**src/rtl/spike_event_dispatcher.sv**
```systemverilog
// spike_event_dispatcher
// Buffers on/off spike events from a source that cannot be stalled and
// broadcasts them one at a time on the shared spike bus (spike_if master).
// A programmable gap of idle cycles follows each issued event. When the FIFO
// is full, incoming events are dropped and a sticky overflow flag is raised.
// Optional feature: define SPIKE_DISPATCH_DROP_CNT_EN to build a saturating
// 16-bit dropped-event counter on drop_count (otherwise it is tied to 0).
module spike_event_dispatcher #(
  parameter int DEPTH  = 16,
  parameter int ADDR_W = 8,
  parameter int GAP_W  = 8
) (
  input  logic                     clk,
  input  logic                     reset,
  input  logic                     in_valid,
  input  logic [ADDR_W-1:0]        in_address,
  input  logic                     in_on_off,
  input  logic                     enable,
  input  logic [GAP_W-1:0]         gap_cycles,
  input  logic                     ovf_clr,
  output logic                     spk_valid,
  output logic [ADDR_W-1:0]        spk_address,
  output logic                     spk_on_off,
  output logic [$clog2(DEPTH):0]   level,
  output logic                     overflow,
  output logic [15:0]              drop_count
);

  localparam int PTR_W = $clog2(DEPTH);
  localparam int LVL_W = PTR_W + 1;
  localparam int ENT_W = ADDR_W + 1;

  typedef enum logic [1:0] {
    IDLE  = 2'd0,
    ISSUE = 2'd1,
    GAP   = 2'd2
  } state_t;

  state_t             state_q, state_d;
  logic [GAP_W-1:0]   gap_cnt_q, gap_cnt_d;
  logic [PTR_W-1:0]   wr_ptr_q, wr_ptr_d;
  logic [PTR_W-1:0]   rd_ptr_q, rd_ptr_d;
  logic [LVL_W-1:0]   level_q, level_d;
  logic               overflow_q, overflow_d;
  logic               spk_valid_q, spk_valid_d;
  logic [ADDR_W-1:0]  spk_address_q, spk_address_d;
  logic               spk_on_off_q, spk_on_off_d;
  logic [ENT_W-1:0]   mem_q [DEPTH];

  logic               full;
  logic               wr_en;
  logic               drop;
  logic               can_pop;
  logic               pop;
  logic [ENT_W-1:0]   head;

  // Full is judged on the pre-edge level, so a pop on the same edge never
  // makes room for the incoming event.
  assign full    = (level_q == LVL_W'(DEPTH));
  assign wr_en   = in_valid && !full;
  assign drop    = in_valid && full;
  assign can_pop = enable && (level_q != '0);
  assign head    = mem_q[rd_ptr_q];

  // Issue FSM: decides when to pop and sequences the inter-event gap. The
  // last GAP cycle behaves like IDLE so exactly gap_cycles idle cycles appear.
  always_comb begin
    state_d   = state_q;
    gap_cnt_d = gap_cnt_q;
    pop       = 1'b0;
    case (state_q)
      IDLE: begin
        if (can_pop) begin
          pop       = 1'b1;
          state_d   = ISSUE;
          gap_cnt_d = gap_cycles;
        end
      end
      ISSUE: begin
        if (gap_cnt_q == '0) begin
          if (can_pop) begin
            pop       = 1'b1;
            state_d   = ISSUE;
            gap_cnt_d = gap_cycles;
          end else begin
            state_d = IDLE;
          end
        end else begin
          state_d = GAP;
        end
      end
      GAP: begin
        if (gap_cnt_q <= GAP_W'(1)) begin
          if (can_pop) begin
            pop       = 1'b1;
            state_d   = ISSUE;
            gap_cnt_d = gap_cycles;
          end else begin
            state_d   = IDLE;
            gap_cnt_d = '0;
          end
        end else begin
          gap_cnt_d = gap_cnt_q - GAP_W'(1);
        end
      end
      default: begin
        state_d   = IDLE;
        gap_cnt_d = '0;
      end
    endcase
  end

  // FIFO bookkeeping, overflow flag and registered spike bus values.
  always_comb begin
    wr_ptr_d      = wr_en ? wr_ptr_q + PTR_W'(1) : wr_ptr_q;
    rd_ptr_d      = pop ? rd_ptr_q + PTR_W'(1) : rd_ptr_q;
    level_d       = level_q + LVL_W'(wr_en) - LVL_W'(pop);
    overflow_d    = overflow_q;
    if (drop) begin
      overflow_d = 1'b1;
    end else if (ovf_clr) begin
      overflow_d = 1'b0;
    end
    spk_valid_d   = pop;
    spk_address_d = pop ? head[ENT_W-1:1] : '0;
    spk_on_off_d  = pop ? head[0] : 1'b0;
  end

  // State and control registers; reset discards buffered events and any gap.
  always_ff @(posedge clk) begin
    if (reset) begin
      state_q       <= IDLE;
      gap_cnt_q     <= '0;
      wr_ptr_q      <= '0;
      rd_ptr_q      <= '0;
      level_q       <= '0;
      overflow_q    <= 1'b0;
      spk_valid_q   <= 1'b0;
      spk_address_q <= '0;
      spk_on_off_q  <= 1'b0;
    end else begin
      state_q       <= state_d;
      gap_cnt_q     <= gap_cnt_d;
      wr_ptr_q      <= wr_ptr_d;
      rd_ptr_q      <= rd_ptr_d;
      level_q       <= level_d;
      overflow_q    <= overflow_d;
      spk_valid_q   <= spk_valid_d;
      spk_address_q <= spk_address_d;
      spk_on_off_q  <= spk_on_off_d;
    end
  end

  // Event storage; contents need no reset since the pointers define validity.
  always_ff @(posedge clk) begin
    if (!reset && wr_en) begin
      mem_q[wr_ptr_q] <= {in_address, in_on_off};
    end
  end

`ifdef SPIKE_DISPATCH_DROP_CNT_EN
  logic [15:0] drop_cnt_q, drop_cnt_d;

  // Saturating drop counter; a drop coinciding with a clear restarts at 1.
  always_comb begin
    drop_cnt_d = drop_cnt_q;
    if (ovf_clr) begin
      drop_cnt_d = drop ? 16'd1 : 16'd0;
    end else if (drop && (drop_cnt_q != 16'hffff)) begin
      drop_cnt_d = drop_cnt_q + 16'd1;
    end
  end

  // Drop counter register.
  always_ff @(posedge clk) begin
    if (reset) begin
      drop_cnt_q <= '0;
    end else begin
      drop_cnt_q <= drop_cnt_d;
    end
  end

  assign drop_count = drop_cnt_q;
`else
  assign drop_count = 16'h0;
`endif

  assign spk_valid   = spk_valid_q;
  assign spk_address = spk_address_q;
  assign spk_on_off  = spk_on_off_q;
  assign level       = level_q;
  assign overflow    = overflow_q;

endmodule
```
**config.mk**
```make
export PLATFORM = ihp-sg13g2
export DESIGN_NAME = spike_event_dispatcher
export DESIGN_NICKNAME = d
export VERILOG_FILES = /design/src/rtl/spike_event_dispatcher.sv
export SDC_FILE = /design/constraint.sdc
export NUM_CORES = 1
export LEC_CHECK = 0
export ABC_CLOCK_PERIOD_IN_PS = 2750
export BUFFER_PORTS_ARGS = -buffer_cell sg13g2_buf_4
export CELL_PAD_IN_SITES_DETAIL_PLACEMENT = 1
export CELL_PAD_IN_SITES_GLOBAL_PLACEMENT = 1
export CORE_ASPECT_RATIO = 0.9
export CORE_MARGIN = 20
export CORE_UTILIZATION = 55
export DETAILED_ROUTE_END_ITERATION = 8
export GPL_ROUTABILITY_DRIVEN = 1
export HOLD_SLACK_MARGIN = 0.06
export PLACE_DENSITY_LB_ADDON = 0.05
export SLEW_MARGIN = 15
export SYNTH_ARGS = -nofsm -noshare
export SYNTH_HDL_FRONTEND = slang
export SYNTH_SLANG_ARGS = --single-unit
export TNS_END_PERCENT = 50
```
**constraint.sdc**
```tcl
create_clock -name clk -period 2.75 [get_ports clk]
set_clock_uncertainty 0.05 [all_clocks]
set_input_delay 0.1375 -clock clk [delete_from_list [all_inputs] [get_ports clk]]
set_output_delay 0.1375 -clock clk [all_outputs]
set_load 0.05 [all_outputs]
```
Word level (Yosys, flattened, before mapping)
Memory sizes are Yosys's and may differ from the RTL's. A register that Yosys moved wholly into a read port is not among the register bits. Cells that the tools add are included.

Output and inout port bits: 32. Memories kept: 1. Bits in registers: 25. Word-level logic and storage cells: 51. Bits of input ports: 22. RAM bits: 144.

Memory list: mem_q (words 16, width 9, read ports 1, clocked after memory_dff 1, wr ports 1, line 48) `logic [ENT_W-1:0] mem_q [DEPTH];`.

Add/subtract/negate cells: 5. Magnitude comparators: 1. Mux-type cells: 18. Equal/unequal tests: 6. Bitwise gates (word level): 1. Reduce and logical (&&, ||, !) cells: 12.

Operators with widths (count): 8-bit 2-to-1 mux (4); 8-bit one-hot mux with 3 select lines (1); 4-bit by 1-bit adder with 4-bit output (second input constant) (2); 8-bit by 1-bit less-or-equal comparator with 1-bit output (second input constant) (1); 8-bit zero test (1); 1-bit 2-to-1 mux (8); 8-bit by 1-bit subtractor with 8-bit output (second input constant) (1); 2-bit 2-to-1 mux (3); 2-bit inequality test (second input constant) (3); 2-bit one-hot mux with 3 select lines (1); 5-bit by 1-bit adder with 5-bit output (1); 5-bit equality test (second input constant) (1); 5-bit nonzero test (1); 5-bit by 1-bit subtractor with 5-bit output (1); 1-bit logical AND (4); 1-bit one-hot mux with 3 select lines (1); 2-bit by 1-bit equality test with 1-bit output (second input constant) (1); 2-bit equality test (second input constant) (1); 1-bit zero test (2); 2-bit zero test (1); 2-bit AND reduction (1); 2-bit nonzero test (1); 2-bit OR reduction (1); 1-bit NOT (1).

Logic depth before layout (Yosys ltp)
Gate-level depths: netlist of the first run.

Depth in word-level cells: 7. Gate-level depth with buffers: 7. Mapped depth without buffers: 5.

Worst setup path after synthesis of the first run
No wires, ideal clock.

Path kind: register to register. Start: register level_q[0] (netlist: level[0]). End: memory mem_q[4][0] (netlist bit). Path slack: 1.237 ns. Stages on the path, launching flop included: 8. Period minus slack after synthesis: 1.513 ns. Data arrival time: 1.341 ns. Setup time: 0.122 ns. Buffers on the path: 2. Required time: 2.578 ns. Path through: dfrbpq_1 buf_2 or4_1 o21ai_1 nor3_1 and2_1 buf_1 mux2_1.

Cells in the longest elaborated chain, start to end: 6.

RTL lines: start: declaration (line 43) `logic [LVL_W-1:0] level_q, level_d;`; start signal: assignment (line 146) `level_q <= level_d;`; 5-bit equality test (line 59) `assign full = (level_q == LVL_W'(DEPTH));`; 1-bit zero test (line 60) `assign wr_en = in_valid && !full;`; 1-bit logical AND (line 60); 1-bit logical AND (line 156) `if (!reset && wr_en) begin`; 1-bit 2-to-1 mux (line 156); 1-bit 2-to-1 mux (not written as such) (line 157) `mem_q[wr_ptr_q] <= {in_address, in_on_off};`; end: declaration (line 48).

Every way passes these cells.

Worst setup path in the final report of the first run
Start: register level_q[2] (netlist: level[2]). End: register gap_cnt_q[2].

Cells in the longest elaborated chain, start to end: 5. Elaborated cells between the ends (all ways): 7. Those cells by class: mux (5); reduce/logical (2).

RTL lines: 5-bit nonzero test (*) (line 62) `assign can_pop = enable && (level_q != '0);`; 1-bit logical AND (*) (line 62); 8-bit 2-to-1 mux, on equally long branches (2 in series); 8-bit one-hot mux with 3 select lines (*) (line 71) `case (state_q)`; end signal: assignment (line 143) `gap_cnt_q <= gap_cnt_d;`; end: declaration (line 40) `logic [GAP_W-1:0] gap_cnt_q, gap_cnt_d;`.

Every way passes the cells marked *; elsewhere a longest branch is shown, timed or not. The select of a mux whose other input is x is not followed. A chain may end at the register's enable or synchronous reset.

==> metrics.txt, run 1 <==
Crit. Startpoint level[2]; via count 5631; initial drt markers 357; Psw 0.00177 W; worst setup path end gap_cnt_q[2]; fin nets 947; root buffer cell buf_8; Synth area leaders dfrbpq_1 (56%), mux2_1 (17%), mux4_1 (11%); FF-to-FF Start level[2]; commonest cells in the netlist dfrbpq_1 (178), mux2_1 (146), buf_1 (62), mux4_1 (45), nor2_1 (26); max-slew violation count 0; Clock Latency Late Sink 380 ps; Tcrit/Tclk final 69.6%; Cell Area, Synth 15600 um2; Worst EP arrival 2120 ps; antenna violations before repair 0; internal reg-to-reg setup slack 840 ps; clock tree buffer depth 3; violated checks fanout limit; Port Buffers 37; Setup CP Type reg -> reg; GRT overflow 0; dominant synthesized flop cell dfrbpq_1; wire per inst 33.9 um; CP Buf/Inv Count 2; Place WS 945 ps; FF+latch count, synth 178; Ys Warns 1; synth unique cells 34; most frequent cell after synthesis dfrbpq_1; CP Depth 7; Tot GR Track Use 9.97%; Synth Area per Inst 24.2 um2; power density over cell area 421 nW/um2; Metal3 Wirelength 12900 um; Hold Path Class in -> reg; setup violators final 0; Pleak 560 nW; pin count of the biggest net entering global routing 17; sw frac 21.8%; worst-path cell chain or4_1 -> o21ai_1 -> buf_1 -> nor3_1 -> o21ai_1 -> dlygate4sd3_1 -> o21ai_1; Clk pwr share 32.5%; Internal 0.00633 W; area grow syn2layout 23.6%; die span in y 200 um; fin crit period 1910 ps; Core ar. 27500 um2; outcome finished with violations; # diodes 0; tapcell count 0; # clock sinks 178; Top Layer Used Metal4; Flop pwr share 50.2%; Synth top area share 56.0%; number of remaining DRC errors 0; Cell Rows 41; final wirelength 31700 um; gpl congestion 0.520; Total Neg Setup Slack 0 ps; Die X 217 um; vias in the first global route 6218; CP max FO 8; crit path capture type register; WL Metal2 18200 um; post-DP HPWL 21800 um; Most common cell on crit path o21ai_1; Worst Tran Pin Value 436 ps; CP peak stage delay 390 ps; IR drop worst, VDD 3.52 mV; IO Pins 54; Worst slew margin 82.6%; number of max-cap violations 0; initial core utilization 56.7%; family with the most delay on the worst path buffers and inverters; Cells after Synth 643; max-fanout violation count 1; worst-path cell with the longest stage delay o21ai_1; Worst Path Required 2950 ps; Final ANT Viol Nets 0; RSZ-0062 raised after global routing no; fillers 1469; Gate power share 17.4%; part of the Yosys area used for sequential elements 56.0%; f_max 522 MHz; Via density 6.01; die area 43400 um2; worst setup margin 836 ps; first-pass GRT wire length 48500 um; WL Metal4 651 um; critical path startpoint category register; Reg clk slew, reported paths 30 ps; fraction of layout cells with a size suffix above 1 9.93%; final hold vios 0; CTS buffer count 49; DR pass1 iterations 6; cells on worst reg2reg path 7; Synth area leader dfrbpq_1; RR Endpoint gap_cnt_q[2]; TritonCTS clock tree built; H-Tree Depth 5
==> cell families after synthesis <==
| family | share of synthesized area [%] |
|---|---|
| DFF | 56.0 |
| muxes | 28.0 |
| AOI/OAI and AO/OA | 2.71 |
| other | 0.0932 |
| buffers and inverters | 4.53 |
| xor gates and xnor gates | 0.932 |
| and+or+nand+nor | 7.70 |
==> area by class of cell <==
| class | count | area [um2] | area share, % |
|---|---|---|---|
| repair buffers | 119 | 1320 | 6.88 |
| tie cells | 194 | 1410 | 7.32 |
| flip-flops and latches | 178 | 8720 | 45.3 |
| inverters | 15 | 81.6 | 0.424 |
| multi-input cells | 368 | 6130 | 31.9 |
| clock inverters | 14 | 76.2 | 0.396 |
| clock buffers | 49 | 1500 | 7.82 |
==> worst register-to-register path, delay by kind of cell (launching register included) <==
kind	cells	stage delay [ps]
simple gates	2	370
flops	1	240
buf+inv	2	620
compound gates	3	510
==> state kept, by name, summed over array words and instances (netlist names) <==
register	flops
spk_valid	1
mem_q	144
wr_ptr_q	4
level	5
state_q	2
spk_address	8
overflow	1
spk_on_off	1
gap_cnt_q	8
rd_ptr_q	4
==> stage by stage <==
stage | total power [W] | utilization (%) | hold slack, ps | cells | instance area [um2]
finish | 0.00809 | 70.1 | 183 | 937 | 19200
global route | 0.00837 | 70.1 | 186 | 937 | 19200
CTS | 0.00809 | 70.1 | 154 | 937 | 19200
detailed placement | 0.00543 | 63.1 | 254 | 853 | 17300
global placement | 0.00538 | 63.1 | 243 | 853 | 17300
floorplan | 0.00510 | - | 183 | 835 | 17000
==> worst min path at each step <==
stage                        from  slack, ps  cells past startpoint            to
floorplan           gap_cycles[4]        180                      2  gap_cnt_q[4]
global placement         overflow        240                      2      overflow
detailed placement       overflow        250                      2      overflow
CTS                        enable        150                      5   rd_ptr_q[2]
global route               enable        190                      5   rd_ptr_q[2]
finish                     enable        180                      5   rd_ptr_q[2]
==> power by group through the flow <==
stage | sequential (W) | clock (W) | combinational [W]
final | 0.00406 | 0.00263 | 0.00141
after global routing | 0.00409 | 0.00277 | 0.00152
after CTS | 0.00406 | 0.00263 | 0.00139
after detailed placement | 0.00409 | 0 | 0.00135
after global placement | 0.00406 | 0 | 0.00132
after floorplan | 0.00408 | 0 | 0.00102
==> metal layers <==
metal	vias up	track usage [%]
Metal5	-	0
Metal4	0	0
Metal3	97	14.7
Metal2	2653	26.6
Metal1	2881	-
==> layout by cell type (no fill, tap or decap), types with 9 or more instances in the layout <==
| cell type | count |
|---|---|
| nor2_1 | 26 |
| o21ai_1 | 19 |
| xnor2_1 | 9 |
| nand2_1 | 14 |
| tielo | 16 |
| buf_8 | 33 |
| tiehi | 178 |
| nor4_1 | 12 |
| inv_1 | 29 |
| buf_16 | 16 |
| a21oi_1 | 14 |
| dlygate4sd3_1 | 21 |
| mux4_1 | 45 |
| nand3_1 | 11 |
| dfrbpq_1 | 178 |
| and2_1 | 11 |
| buf_4 | 37 |
| buf_1 | 60 |
| mux2_1 | 146 |
| nor3_1 | 10 |
==> what timing repair did <==
action                    CTS  global route
setup buffers               0             0
hold buffers               21             0
resized for setup           0             0
hold endpoints to repair   50             0
(Power assumes the default switching activity.)
==> run 2: changes to the inputs <==
Settings changed: ABC_CLOCK_PERIOD_IN_PS 2750 to 1600, CORE_UTILIZATION 55 to 47.
Clock period 2.75 ns to 1.6 ns, I/O delays scaled along.
==> run 2 against run 1 <==
  * The flow still finishes with violations (fanout limit)
  * Register-to-register slack got worse by 750 ps
  * Via count about the same
  * Combinational power up 77%
  * Hold slack better by 18 ps
  * Routed wire length decreased by 4.0%
  * Global-route usage is 1.6 points lower
  * Sequential cell count is the same
  * Non-clock buffer count is 33 higher
  * Critical path type unchanged
  * Largest cell class unchanged
==> metrics.txt, run 2 (same netlist as run 1, synthesis figures left out) <==
Die X 232 um; worst setup margin 88.4 ps; dpl cell area 17600 um2; Setup CP Type reg -> reg; fin nets 980; max reg flops 144; Hold Path Class in -> reg; max-fanout violation count 1; violated checks fanout limit; hold_ws 201 ps; # clock sinks 178; internal reg-to-reg setup slack 90 ps; Core ar. 31900 um2; final wirelength 30500 um; Worst Tran Pin Value 409 ps; antenna violations before repair 0; area grow syn2layout 26.3%; power density over cell area 707 nW/um2; initial drt markers 271; number of remaining DRC errors 0; TritonCTS clock tree built; f_max 662 MHz; Worst slew margin 83.7%; worst setup path end gap_cnt_q[4]; gpl congestion 0.506; tapcell count 0; setup violators final 0; Place WS 32.5 ps; RR Endpoint gap_cnt_q[4]; crit path capture type register; clock tree buffer depth 3; Pleak 811 nW; H-Tree Depth 5; outcome finished with violations; max-slew violation count 0; DR pass1 iterations 4; Cell Rows 44; fillers 1826; cells on worst reg2reg path 7; most frequent cells in the layout dfrbpq_1 (178), tiehi (178), mux2_1 (146); fin crit period 1510 ps; critical path startpoint category register; Reg clk slew, reported paths 30 ps; IR drop worst, VDD 18.3 mV; # diodes 0; final hold vios 0; die span in y 213 um; CTS buffer count 49; Port Buffers 37; wire per inst 31.4 um; Crit. Startpoint gap_cnt_q[4]; via count 5630; die area 49300 um2; Tcrit/Tclk final 94.5%; Tot GR Track Use 8.35%; Final Cell Area 19700 um2; Via density 5.80; pin count of the biggest net entering global routing 17; Clock Latency Late Sink 370 ps; Final ANT Viol Nets 0; number of max-cap violations 0; IO Pins 54; GRT overflow 0; Worst Path Required 1800 ps; fraction of layout cells with a size suffix above 1 12.9%; vias in the first global route 6368; Worst EP arrival 1710 ps; post-DP HPWL 22500 um; RSZ-0062 raised after global routing yes; root buffer cell buf_8; initial core utilization 48.9%; first-pass GRT wire length 47000 um; FF-to-FF Start gap_cnt_q[4]; CP max FO 7; largest register by flop count mem_q
[run 2: cell count changes in the layout (fill, tap and decap cells not counted)]
cell	change
a21oi_1	-1
nor3_2	+2
buf_2	+19
nor4_1	-2
a21oi_2	+1
buf_4	+2
buf_8	+6
nor3_1	-2
buf_1	+6
nor4_2	+2
[run 2: layout make-up]
class	count	area (um2)	share of cell area (%)
clock buffers	49	1500	7.65
multi-input cells	368	6170	31.4
tie cells	194	1410	7.16
inverters	15	81.6	0.415
flip-flops and latches	178	8720	44.3
clock inverters	14	76.2	0.387
repair buffers	152	1710	8.70
[run 2: worst min path at each step]
| stage | to | cells after the start | start |
|---|---|---|---|
| 2_1_floorplan | gap_cnt_q[4] | 2 | gap_cycles[4] |
| 3_3_place_gp | gap_cnt_q[4] | 3 | gap_cycles[4] |
| 3_5_place_dp | gap_cnt_q[4] | 3 | gap_cycles[4] |
| 4_1_cts | gap_cnt_q[4] | 4 | gap_cycles[4] |
| 5_1_grt | gap_cnt_q[4] | 4 | gap_cycles[4] |
| 6_report | gap_cnt_q[4] | 4 | gap_cycles[4] |
[run 2: what timing repair did]
action                                  4_1_cts  5_1_grt
hold buffers                                 21        0
endpoints found under the hold margin       127        0
endpoints found under the setup margin        0       78
setup buffers                                 0        7
gates resized for setup                       0        7
[run 2: stage by stage]
| step | total power, W | setup TNS (ps) | std cells | utilization, % |
|---|---|---|---|---|
| 3_5_place_dp | 0.00940 | 0 | 879 | 55.4 |
| 3_3_place_gp | 0.00933 | 0 | 879 | 55.4 |
| 6_report | 0.0139 | 0 | 970 | 61.8 |
| 4_1_cts | 0.0139 | 0 | 963 | 61.4 |
| 2_1_floorplan | 0.00877 | 0 | 835 | - |
| 5_1_grt | 0.0144 | -54.9 | 970 | 61.8 |
[run 2: per-layer routing]
metal	routed length [um]	vias to the layer above	track usage [%]
Metal1	-	2949	-
Metal2	16800	2637	21.0
Metal3	13300	44	13.3
Metal4	375	0	0.0536
Metal5	0	-	0
[run 2: worst max-delay path: stages, from the launching register on]
cell	delay (ps)
dfrbpq_1	240
nor4_2	160
buf_2	140
buf_1	140
a21oi_1	130
or3_1	270
a221oi_1	190
o21ai_1	70
[run 2: report_power, final]
group | internal, W | switching, W
sequential | 0.00671 | 0.000267
combinational | 0.00128 | 0.00121
clock | 0.00299 | 0.00146
==> run 3: changes to the inputs <==
Settings changed: SETUP_SLACK_MARGIN from default to 0.15.
==> run 3 against run 2 <==
  * The flow still finishes with violations (fanout limit)
  * Total power increased by 1.3%
  * Clock power barely moved
  * Largest power group unchanged
  * Global-route usage about the same
==> metrics.txt, run 3 (same netlist as run 1, synthesis figures left out) <==
outcome finished with violations; violated checks fanout limit; Tot GR Track Use 8.39%; vias in the first global route 6341; Clock Latency Late Sink 380 ps; FF+latch area 8730 um2; Hold Path Class in -> reg; GRT overflow 0; f_max 707 MHz; Worst EP arrival 1620 ps; final wirelength 31000 um; Cell Rows 44; max-slew violation count 0; post-DP HPWL 22400 um; Setup CP Type reg -> reg; Reg clk slew, reported paths 30 ps; largest register by flop count mem_q; total power 0.0141 W; Port Buffers 37; IO Pins 54; TritonCTS clock tree built; # diodes 0; Place WS 55.0 ps; Inst Count DP 877; most frequent cells in the layout tiehi (178), dfrbpq_1 (173), mux2_1 (146); RSZ-0062 raised after global routing yes; DR pass1 iterations 4; max-fanout violation count 1; fraction of layout cells with a size suffix above 1 14.7%; Worst Path Required 1800 ps; crit path capture type register; max reg flops 144; final hold vios 0; Worst slew margin 78.9%; pin count of the biggest net entering global routing 17; wire per inst 31.6 um; Min-Delay Endpoint gap_cnt_q[4]; RR Endpoint mem_q[15][4]; die area 49300 um2; H-Tree Depth 5; fin nets 990; Total Neg Setup Slack 0 ps; power density over cell area 709 nW/um2; Metal3 Wirelength 13900 um; IR drop worst, VDD 12.6 mV; fillers 1819; FF-to-FF Start level[2]; tapcell count 0; cells on worst reg2reg path 7; first-pass GRT wire length 47200 um; Via density 5.77; Worst Tran Pin Value 529 ps; root buffer cell buf_8; internal reg-to-reg setup slack 180 ps; gpl congestion 0.494; WL Metal4 226 um; critical path startpoint category register; number of remaining DRC errors 0; clock tree buffer depth 3; die span in y 213 um; Worst Min Path Start gap_cycles[4]; CP max FO 7; Hold Crit Depth 4; fin crit period 1420 ps; area of the multi-input gates 6200 um2; via count 5659; Pleak 799 nW; initial drt markers 228; initial core utilization 48.9%; CTS buffer count 49; commonest non-fill, non-tap cell in the layout tiehi; worst setup margin 185 ps; Die X 232 um; number of max-cap violations 0; Tcrit/Tclk final 88.4%; non-filler instance count after layout 981; WL Metal2 16900 um; Final ANT Viol Nets 0; area grow syn2layout 27.6%; setup violators final 0; antenna violations before repair 0; # clock sinks 178; Core ar. 31900 um2
[run 3: changes by cell type in the layout (fill, tap and decap cells not counted), sizes merged]
cell	before	now
buf	180	191
[run 3: worst max path at each step]
stage,start,endpoint,slack (ps),cells past startpoint
floorplan,level[1],mem_q[4][0],160,6
global placement,gap_cnt_q[1],spk_address[6],90,5
detailed placement,gap_cnt_q[1],spk_address[4],60,5
CTS,level[1],mem_q[2][0],120,6
global route,level[2],mem_q[15][4],100,7
finish,level[2],mem_q[15][4],180,7
[run 3: area by class of cell]
type                       instances  area share (%)
multi-input combinational        368            31.2
clock buffer                      50            7.60
inverter                          15           0.411
sequential                       178            43.9
clock inverter                    14           0.383
timing repair buffer             162            9.41
tie                              194            7.08
[run 3: metrics by stage]
stage                     utilization [%]  hold WS, ps  instance area [um2]
after floorplan                         -          126                17000
after global placement               55.5          195                17700
after detailed placement             55.5          196                17700
after CTS                            61.7          172                19600
after global routing                 62.4          176                19900
final                                62.4          193                19900
[run 3: what timing repair did]
| action | in CTS | in global routing |
|---|---|---|
| hold buffers | 21 | 0 |
| pin swaps | 3 | 13 |
| gates resized for setup | 7 | 24 |
| setup buffers | 2 | 17 |
| setup endpoints to repair | 46 | 125 |
| endpoints found under the hold margin | 112 | 0 |
[run 3: critical path: stages, from the launching register on]
cell      delay [ps]
dfrbpq_2         210
nor4_2           190
a21oi_2          100
buf_2            130
nand3_1           80
or2_1            150
buf_1            180
mux2_1           190
[run 3: where the power goes]
group / total, W / internal (W) / switching, W
combinational: 0.00265 / 0.00136 / 0.00129
sequential: 0.00698 / 0.00671 / 0.000263
clock: 0.00447 / 0.00300 / 0.00147
total: 0.0141 / 0.0111 / 0.00302
[run 3: routing by layer]
layer | vias up | global-route usage (%) | part of all wire, %
Metal5 | - | 0 | 0
Metal2 | 2643 | 20.8 | 54
Metal4 | 0 | 0.0268 | 0.73
Metal1 | 2974 | - | -
Metal3 | 42 | 13.6 | 45
